==> src/rtl/updown_counter_bank.sv <==
// Bank of NCH independent up/down counters with sticky overflow/underflow flags.
// Optional snapshot capture FSM compiled in with UPDOWN_COUNTER_BANK_SNAPSHOT_EN.
module updown_counter_bank #(
  parameter int NCH   = 4,
  parameter int WIDTH = 16
) (
  input  logic                 clk,
  input  logic                 reset,
  input  logic [NCH-1:0]       up_in,
  input  logic [NCH-1:0]       down_in,
  input  logic [NCH-1:0]       load,
  input  logic [NCH*WIDTH-1:0] load_val,
  input  logic                 sat_mode,
  input  logic                 flag_clr,
  output logic [NCH*WIDTH-1:0] out,
  output logic [NCH-1:0]       ovf,
  output logic [NCH-1:0]       unf,
  input  logic                 snap_req,
  input  logic                 snap_ack,
  output logic                 snap_valid,
  output logic [NCH*WIDTH-1:0] snap_data
);

  localparam logic [WIDTH-1:0] ONE = WIDTH'(1);

  // Next count for one channel; at the bounds either wraps or saturates.
  function automatic logic [WIDTH-1:0] f_step(
    input logic [WIDTH-1:0] cur,
    input logic             inc,
    input logic             dec,
    input logic             sat
  );
    logic [WIDTH-1:0] nxt;
    nxt = cur;
    if (inc && !dec) begin
      if (&cur) nxt = sat ? cur : '0;
      else      nxt = cur + ONE;
    end else if (dec && !inc) begin
      if (cur == '0) nxt = sat ? cur : '1;
      else           nxt = cur - ONE;
    end
    return nxt;
  endfunction

  logic [NCH*WIDTH-1:0] w_out;

  for (genvar i = 0; i < NCH; i++) begin : g_ch
    logic [WIDTH-1:0] r_cnt;
    logic             r_ovf;
    logic             r_unf;
    logic [WIDTH-1:0] w_cur;
    logic [WIDTH-1:0] w_nxt;
    logic             w_ovf_set;
    logic             w_unf_set;

    assign w_cur = r_cnt;

    always_comb begin
      w_nxt = w_cur;
      if (load[i]) w_nxt = load_val[i*WIDTH +: WIDTH];
      else         w_nxt = f_step(w_cur, up_in[i], down_in[i], sat_mode);
    end

    // A load cycle never counts, so it can never raise a flag.
    assign w_ovf_set = ~load[i] & up_in[i] & ~down_in[i] & (&w_cur);
    assign w_unf_set = ~load[i] & down_in[i] & ~up_in[i] & ~(|w_cur);

    // Set wins over a simultaneous clear.
    always_ff @(posedge clk) begin
      if (reset) begin
        r_cnt <= '0;
        r_ovf <= 1'b0;
        r_unf <= 1'b0;
      end else begin
        r_cnt <= w_nxt;
        r_ovf <= w_ovf_set | (r_ovf & ~flag_clr);
        r_unf <= w_unf_set | (r_unf & ~flag_clr);
      end
    end

    assign w_out[i*WIDTH +: WIDTH] = r_cnt;
    assign ovf[i]                  = r_ovf;
    assign unf[i]                  = r_unf;
  end

  assign out = w_out;

`ifdef UPDOWN_COUNTER_BANK_SNAPSHOT_EN
  typedef enum logic {S_IDLE = 1'b0, S_HOLD = 1'b1} snap_state_t;

  snap_state_t          r_state;
  logic                 r_snap_valid;
  logic [NCH*WIDTH-1:0] r_snap_data;

  // Capture takes the counter value visible this cycle, before its update.
  always_ff @(posedge clk) begin
    if (reset) begin
      r_state      <= S_IDLE;
      r_snap_valid <= 1'b0;
      r_snap_data  <= '0;
    end else begin
      case (r_state)
        S_IDLE: begin
          if (snap_req) begin
            r_snap_data  <= w_out;
            r_state      <= S_HOLD;
            r_snap_valid <= 1'b1;
          end
        end
        S_HOLD: begin
          if (snap_ack) begin
            r_state      <= S_IDLE;
            r_snap_valid <= 1'b0;
          end
        end
        default: begin
          r_state      <= S_IDLE;
          r_snap_valid <= 1'b0;
        end
      endcase
    end
  end

  assign snap_valid = r_snap_valid;
  assign snap_data  = r_snap_data;
`else
  logic w_unused_snap;
  assign w_unused_snap = snap_req ^ snap_ack;
  assign snap_valid    = 1'b0;
  assign snap_data     = '0;
`endif

endmodule

==> config.mk <==
export PLATFORM = asap7
export DESIGN_NAME = updown_counter_bank
export DESIGN_NICKNAME = d
export VERILOG_FILES = /design/src/rtl/updown_counter_bank.sv
export SDC_FILE = /design/constraint.sdc
export NUM_CORES = 1
export LEC_CHECK = 0
export ABC_CLOCK_PERIOD_IN_PS = 200
export BUFFER_PORTS_ARGS = -buffer_cell BUFx2_ASAP7_75t_R
export CAP_MARGIN = 40
export CORE_MARGIN = 1
export CORE_UTILIZATION = 50
export CORNER = BC
export CTS_CLUSTER_SIZE = 16
export DETAILED_ROUTE_END_ITERATION = 8
export PLACE_DENSITY = 0.91
export SYNTH_ARGS = -nofsm -noshare
export SYNTH_HDL_FRONTEND = slang
export SYNTH_SLANG_ARGS = --single-unit
==> constraint.sdc <==
# times in ps, capacitances in fF
create_clock -name clk -period 200 [get_ports clk]
set_input_delay 10 -clock clk [delete_from_list [all_inputs] [get_ports clk]]
set_output_delay 10 -clock clk [all_outputs]
set_load 2 [all_outputs]
==> results by group, run 1 <==
Setup path
  • Worst Setup End Kind: flop
  • Setup crit start kind: flop
  • Required time of the critical path: 244 ps
  • Crit Path Class: flop to flop
  • Data arrival, critical path: 265 ps
  • Internal reg-to-reg setup slack: -20 ps
  • Largest driver fanout on the critical path: 8

STA
  • Shortest clock period the worst path allows after layout: 220 ps
  • Worst slew margin relative to its limit: 0.758
  • Setup TNS after final layout: -585 ps
  • RSZ-0062 raised after global routing: yes
  • Clk_skew: 3.79 ps
  • Worst-case setup margin in the final layout: -20.2 ps
  • Count of final hold-check violations: 0
  • Transition time at the pin with the least slew margin: 77.5 ps
  • Highest Clock Rate: 4.54 GHz
  • Setup Viol. Count Final: 60
  • Max-slew violation total from the final report: 0
  • Final cycle utilization of the critical path: 1.10

Clock network
  • TritonCTS clock tree: done
  • Register clock-pin slew on the reported worst setup and hold paths: 21 ps
  • Clock root buffer: BUFx4_ASAP7_75t_R
  • Worst skew pair latency: 49 ps
  • Sink Count: 72
  • TritonCTS Buffers: 9
  • Clk buf depth: 2
  • H-tree depth: 3

Synth
  • Cell count after synthesis: 962
  • Syn_area_per_cell: 0.108 um2
  • Synth warn: 1
  • Top cell types by occurrence after synthesis: 134 x INVx1_ASAP7_75t_R, 124 x BUFx2_ASAP7_75t_R, 75 x AND3x1_ASAP7_75t_R, 72 x DFFHQNx1_ASAP7_75t_R, 61 x OR3x1_ASAP7_75t_R
  • Primary flip-flop cell chosen by synthesis mapping: DFFHQNx1_ASAP7_75t_R
  • Area contributors post-synth: DFFHQNx1_ASAP7_75t_R 20%, BUFx2_ASAP7_75t_R 8.7%, XNOR2x2_ASAP7_75t_R 8.3%
  • Asr flop ratio synth: 0
  • Number of synthesized register bits: 72
  • Cell area after synthesis: 104 um2
  • Sequential-to-total area share from yosys stat: 0.202
  • Most frequent cell after synthesis: INVx1_ASAP7_75t_R
  • Dominant cell type by area after synthesis: DFFHQNx1_ASAP7_75t_R
  • Share of Yosys cell area claimed by the top area cell type: 0.202
  • Unique cell type count in the Yosys netlist: 46

Route
  • M4 wire length: 415 um
  • Vias after detailed routing: 10800
  • Total wirelength of the detailed-routed design: 3.18 mm
  • Antenna violation net count after detailed routing: 0
  • DRT Pass-1 Iters: 4
  • Number of design rule violations left after detail routing: 0
  • DRC marker count from the first detailed-route iteration: 300
  • Wire length on M3: 1.60 mm
  • Highest layer used for signal routing: M6
  • Detailed-routing wirelength on M2: 1.00 mm
  • Mean number of vias per cell: 7.43
  • Wire length per cell after detailed routing: 2.19 um

Finish
  • Fill count: 953
  • Finished Cell Area: 138 um2
  • Number of diodes: 0
  • Layout net count: 1425
  • Syn-to-layout area delta: 32.8%
  • Ratio of cells with drive above 1 in the final layout: 0.516

Placed design
  • Hpwl dp: 2.15 mm
  • Placed standard-cell area: 123 um2
  • Routability Congestion: 0.618
  • Count of port buffers added during placement: 151

Floorplan
  • Area of the core: 206 um2
  • Boundary pin count: 219
  • Die outline height: 16.4 um
  • Number of rows in the core area: 53
  • Die span in x: 16.4 um
  • Die Area: 270 um2
  • Initial standard-cell utilization of the core: 0.507

Outcome
  • Violations in the final reports: negative setup slack
  • Result of the run: finished, violations left

Power and ir drop
  • Cell internal power dissipation: 0.00146 W
  • Cell area power density: 16000 nW/um2
  • Switching part of the total: 0.343
  • Reported net switching power: 0.000760 W
  • Static leakage: 95.8 nW
  • Sequential share of power: 0.294
  • Combinational share of power: 0.491
  • Worst VDD drop: 5.94 mV
  • Clock share of power: 0.216
  • Total design power: 0.00222 W

Flow run
  • Max-cap viol count: 0

Global routing
  • Global-route wire length before repair: 4.78 mm
  • Via count of the first global-routing pass: 9984
  • Final global-route overflow total: 0
  • Global Route Usage Sum: 0.135
  • Maximum number of pins on one net before global-route repair: 39

Min path
  • Min-delay worst type: input pin to flop
==> path summary, 6_finish.rpt <==
| kind | cells after the start | end | start |
|---|---|---|---|
| min | 4 | g_ch[3].r_cnt[4] | load_val[52] |
| max | 6 | g_ch[0].r_cnt[0] | g_ch[0].r_cnt[0] |
| min reg2reg | 2 | g_ch[0].r_ovf | g_ch[0].r_ovf |
| max reg2reg | 6 | g_ch[0].r_cnt[0] | g_ch[0].r_cnt[0] |
==> cell families (layout without fill, tap and decap cells) <==
logic type             after synthesis  count (layout)  synth area share
XOR/XNOR                            55              55            0.0847
flip-flops                          72              72             0.202
other                                1              65          0.000420
AO/OA/AOI/OAI                      162             163             0.183
buffers and inverters              285             603             0.171
AND/OR/NAND/NOR                    387             390             0.360
==> cell type report <==
| cell class | count | area (um2) | area share |
|---|---|---|---|
| clock buffer | 13 | 1.90 | 0.0137 |
| clock inverter | 3 | 0.219 | 0.00158 |
| inverter | 135 | 5.93 | 0.0429 |
| multi-input combinational | 608 | 67.0 | 0.484 |
| sequential | 72 | 21.1 | 0.152 |
| tap | 106 | 3.09 | 0.0223 |
| tie | 65 | 2.84 | 0.0205 |
| timing repair buffer | 452 | 36.4 | 0.263 |
==> cell usage in the layout (no fill, tap or decap), drive strengths merged, types with 24 or more instances in the layout <==
master and count:
DFFHQN 72, OR4 27, AO32 51, OA211 24
NOR2 39, TIELO 65, AND4 44, OA21 26
AND3 75, OR2 35, XNOR2 54, BUF 465
OR3 70, AND2 37, AND5 24, INV 138
==> repair_timing <==
item                                   CTS  global route
setup buffers                           24            12
hold buffers                            97            12
gates resized for setup                 19             7
endpoints found under the hold margin   71            12
setup endpoints to repair               62            62
pin swaps                               47            40
gates cloned                             2             3
==> power groups by stage <==
stage,logic [W],registers (W),clock network [W]
global route,0.00112,0.000654,0.000496
floorplan,0.000738,0.000666,0
CTS,0.00104,0.000650,0.000475
detailed placement,0.000954,0.000672,0
global placement,0.000943,0.000670,0
finish,0.00109,0.000652,0.000478
==> per-layer routing <==
metal	track usage	up-vias
M7	0.000639	-
M6	0.000236	0
M5	0.0461	4
M4	0.0371	195
M3	0.286	1065
M2	0.286	5519
M1	-	4027
==> critical path, cell delays in order, from the launching register on <==
cell	delay [ps]
DFFHQNx1_ASAP7_75t_R	46
OR4x2_ASAP7_75t_R	35
OR5x1_ASAP7_75t_R	44
NOR3x2_ASAP7_75t_R	20
OR3x2_ASAP7_75t_R	26
AND4x2_ASAP7_75t_R	27
AO221x1_ASAP7_75t_R	15
==> state kept, by name, indices dropped and copies added, names as in the netlist <==
signal	cells
g_ch.r_unf	4
g_ch.r_ovf	4
g_ch.r_cnt	64
==> through the flow <==
stage	std cells	util	setup WS (ps)	hold slack, ps
3_5_place_dp	1290	0.601	-27.0	29.5
3_3_place_gp	1290	0.601	-23.1	29.5
5_1_grt	1454	0.673	-22.8	0.0474
2_1_floorplan	1026	-	-27.1	14.8
6_report	1454	0.673	-20.2	1.65
4_1_cts	1428	0.660	-11.6	0.0759
Power figures use the tool's default switching activity.
==> run 2: changes to the inputs <==
--- a/config.mk
+++ b/config.mk
@@ -14,6 +14,7 @@
 export CTS_CLUSTER_SIZE = 16
 export DETAILED_ROUTE_END_ITERATION = 8
 export PLACE_DENSITY = 0.91
+export REMOVE_ABC_BUFFERS = 1
 export SYNTH_ARGS = -nofsm -noshare
 export SYNTH_HDL_FRONTEND = slang
 export SYNTH_SLANG_ARGS = --single-unit
==> results by group, run 2 (synthesized netlist as in run 1, its figures left out) <==
Route
  • DRT Pass-1 Iters: 4
  • Mean number of vias per cell: 7.34
  • Vias after detailed routing: 10400
  • Total wirelength of the detailed-routed design: 2.93 mm
  • Number of design rule violations left after detail routing: 0
  • DRC marker count from the first detailed-route iteration: 337
  • Antenna violation net count after detailed routing: 0
  • Wire length per cell after detailed routing: 2.06 um

Floorplan
  • Die span in x: 16.4 um
  • Boundary pin count: 219
  • Die outline height: 16.4 um
  • Number of rows in the core area: 53
  • Die Area: 270 um2
  • Area of the core: 206 um2
  • Initial standard-cell utilization of the core: 0.507

Setup path
  • Launch point of the worst path: g_ch[3].r_cnt[2]
  • Worst Setup End Kind: flop
  • Launching point of the worst reg2reg path: g_ch[3].r_cnt[2]
  • Data arrival, critical path: 259 ps
  • Required time of the critical path: 245 ps
  • Largest driver fanout on the critical path: 7
  • Crit Path Class: flop to flop
  • Internal reg-to-reg setup slack: -14 ps
  • Setup crit start kind: flop

Placed design
  • Hpwl dp: 2.06 mm
  • Count of port buffers added during placement: 151
  • Routability Congestion: 0.639

STA
  • Worst-case setup margin in the final layout: -13.5 ps
  • RSZ-0062 raised after global routing: yes
  • Transition time at the pin with the least slew margin: 90.9 ps
  • Setup Viol. Count Final: 50
  • Count of final hold-check violations: 0
  • Setup TNS after final layout: -364 ps
  • Final hold slack: 1.29 ps
  • Shortest clock period the worst path allows after layout: 214 ps
  • Worst slew margin relative to its limit: 0.716
  • Final cycle utilization of the critical path: 1.07
  • Highest Clock Rate: 4.68 GHz
  • Clk_skew: 4.19 ps
  • Max-slew violation total from the final report: 0

Global routing
  • Global-route wire length before repair: 4.47 mm
  • Final global-route overflow total: 0
  • Via count of the first global-routing pass: 9601
  • Global Route Usage Sum: 0.126
  • Maximum number of pins on one net before global-route repair: 41

Finish
  • Ratio of cells with drive above 1 in the final layout: 0.505
  • Syn-to-layout area delta: 30.6%
  • Layout net count: 1395
  • Max FFs per register: 64
  • Register area: 21.1 um2
  • Fill count: 915
  • Number of diodes: 0
  • Reg with most FFs: g_ch.r_cnt
  • Biggest regs: g_ch.r_cnt x64, g_ch.r_ovf x4, g_ch.r_unf x4
  • Area of combinational cells with multiple inputs: 67.1 um2
  • Most frequent cells in the layout: 237 x BUFx2_ASAP7_75t_R, 169 x BUFx3_ASAP7_75t_R, 132 x INVx1_ASAP7_75t_R
  • Most common cell after layout, fill and taps aside: BUFx2_ASAP7_75t_R

Outcome
  • Result of the run: finished, violations left
  • Violations in the final reports: negative setup slack

Flow run
  • Max-cap viol count: 0

Clock network
  • Worst skew pair latency: 49 ps
  • H-tree depth: 3
  • TritonCTS Buffers: 9
  • TritonCTS clock tree: done
  • Register clock-pin slew on the reported worst setup and hold paths: 19 ps
  • Clk buf depth: 2
  • Sink Count: 72
  • Clock root buffer: BUFx4_ASAP7_75t_R

Power and ir drop
  • Total design power: 0.00209 W
  • Static leakage: 95.0 nW
  • Worst VDD drop: 4.48 mV
  • Cell area power density: 15300 nW/um2

Min path
  • Min-delay worst type: input pin to flop
  • HP Start: load_val[55]
run 2: layout make-up:
| type | count | share of cell area |
|---|---|---|
| Clock buffer | 13 | 0.0107 |
| Multi-Input combinational cell | 609 | 0.493 |
| Inverter | 135 | 0.0437 |
| Tie cell | 65 | 0.0209 |
| Timing Repair Buffer | 421 | 0.254 |
| Sequential cell | 72 | 0.155 |
| Tap cell | 106 | 0.0227 |
run 2: path summary, 6_finish.rpt:
path,end,depth (start not counted)
hold / removal,g_ch[3].r_cnt[7],4
setup reg to reg,g_ch[3].r_cnt[13],7
setup / recovery,g_ch[3].r_cnt[13],7
hold reg to reg,g_ch[0].r_ovf,2
run 2: repair_timing:
item	4_1_cts	5_1_grt
gates cloned	4	1
setup buffers	28	9
hold buffers	77	8
pin swaps	67	38
hold endpoints to repair	71	8
resized for setup	24	8
setup endpoints to repair	60	59
run 2: metrics by stage:
step           cell area (um2)  cells   util  worst slack (ps)
2_1_floorplan             95.1    876      -             -39.7
3_3_place_gp               123   1281  0.599             -23.1
3_5_place_dp               123   1281  0.599             -25.4
4_1_cts                    134   1403  0.652             -12.8
5_1_grt                    136   1421  0.662             -17.6
6_report                   136   1421  0.662             -13.5
run 2: per-layer routing:
layer	track usage	part of all wire	routed length [um]
M7	0	0	0
M6	0	0	0
M5	0.0368	0.043	127
M4	0.0323	0.13	374
M3	0.267	0.50	1450
M2	0.274	0.33	972
run 2: worst max-delay path, cell delays in order (launching register included):
cell	delay [ps]
DFFHQNx1_ASAP7_75t_R	50
AND5x2_ASAP7_75t_R	33
AND4x1_ASAP7_75t_R	24
AO32x1_ASAP7_75t_R	28
AOI21x1_ASAP7_75t_R	19
BUFx6f_ASAP7_75t_R	20
OA22x2_ASAP7_75t_R	18
OA21x2_ASAP7_75t_R	16
run 2: power breakdown:
group | switching, W | leakage (nW) | internal (W)
logic | 0.000474 | 82.0 | 0.000591
registers | 0.0000470 | 11.9 | 0.000604
clock network | 0.000198 | 1.13 | 0.000171
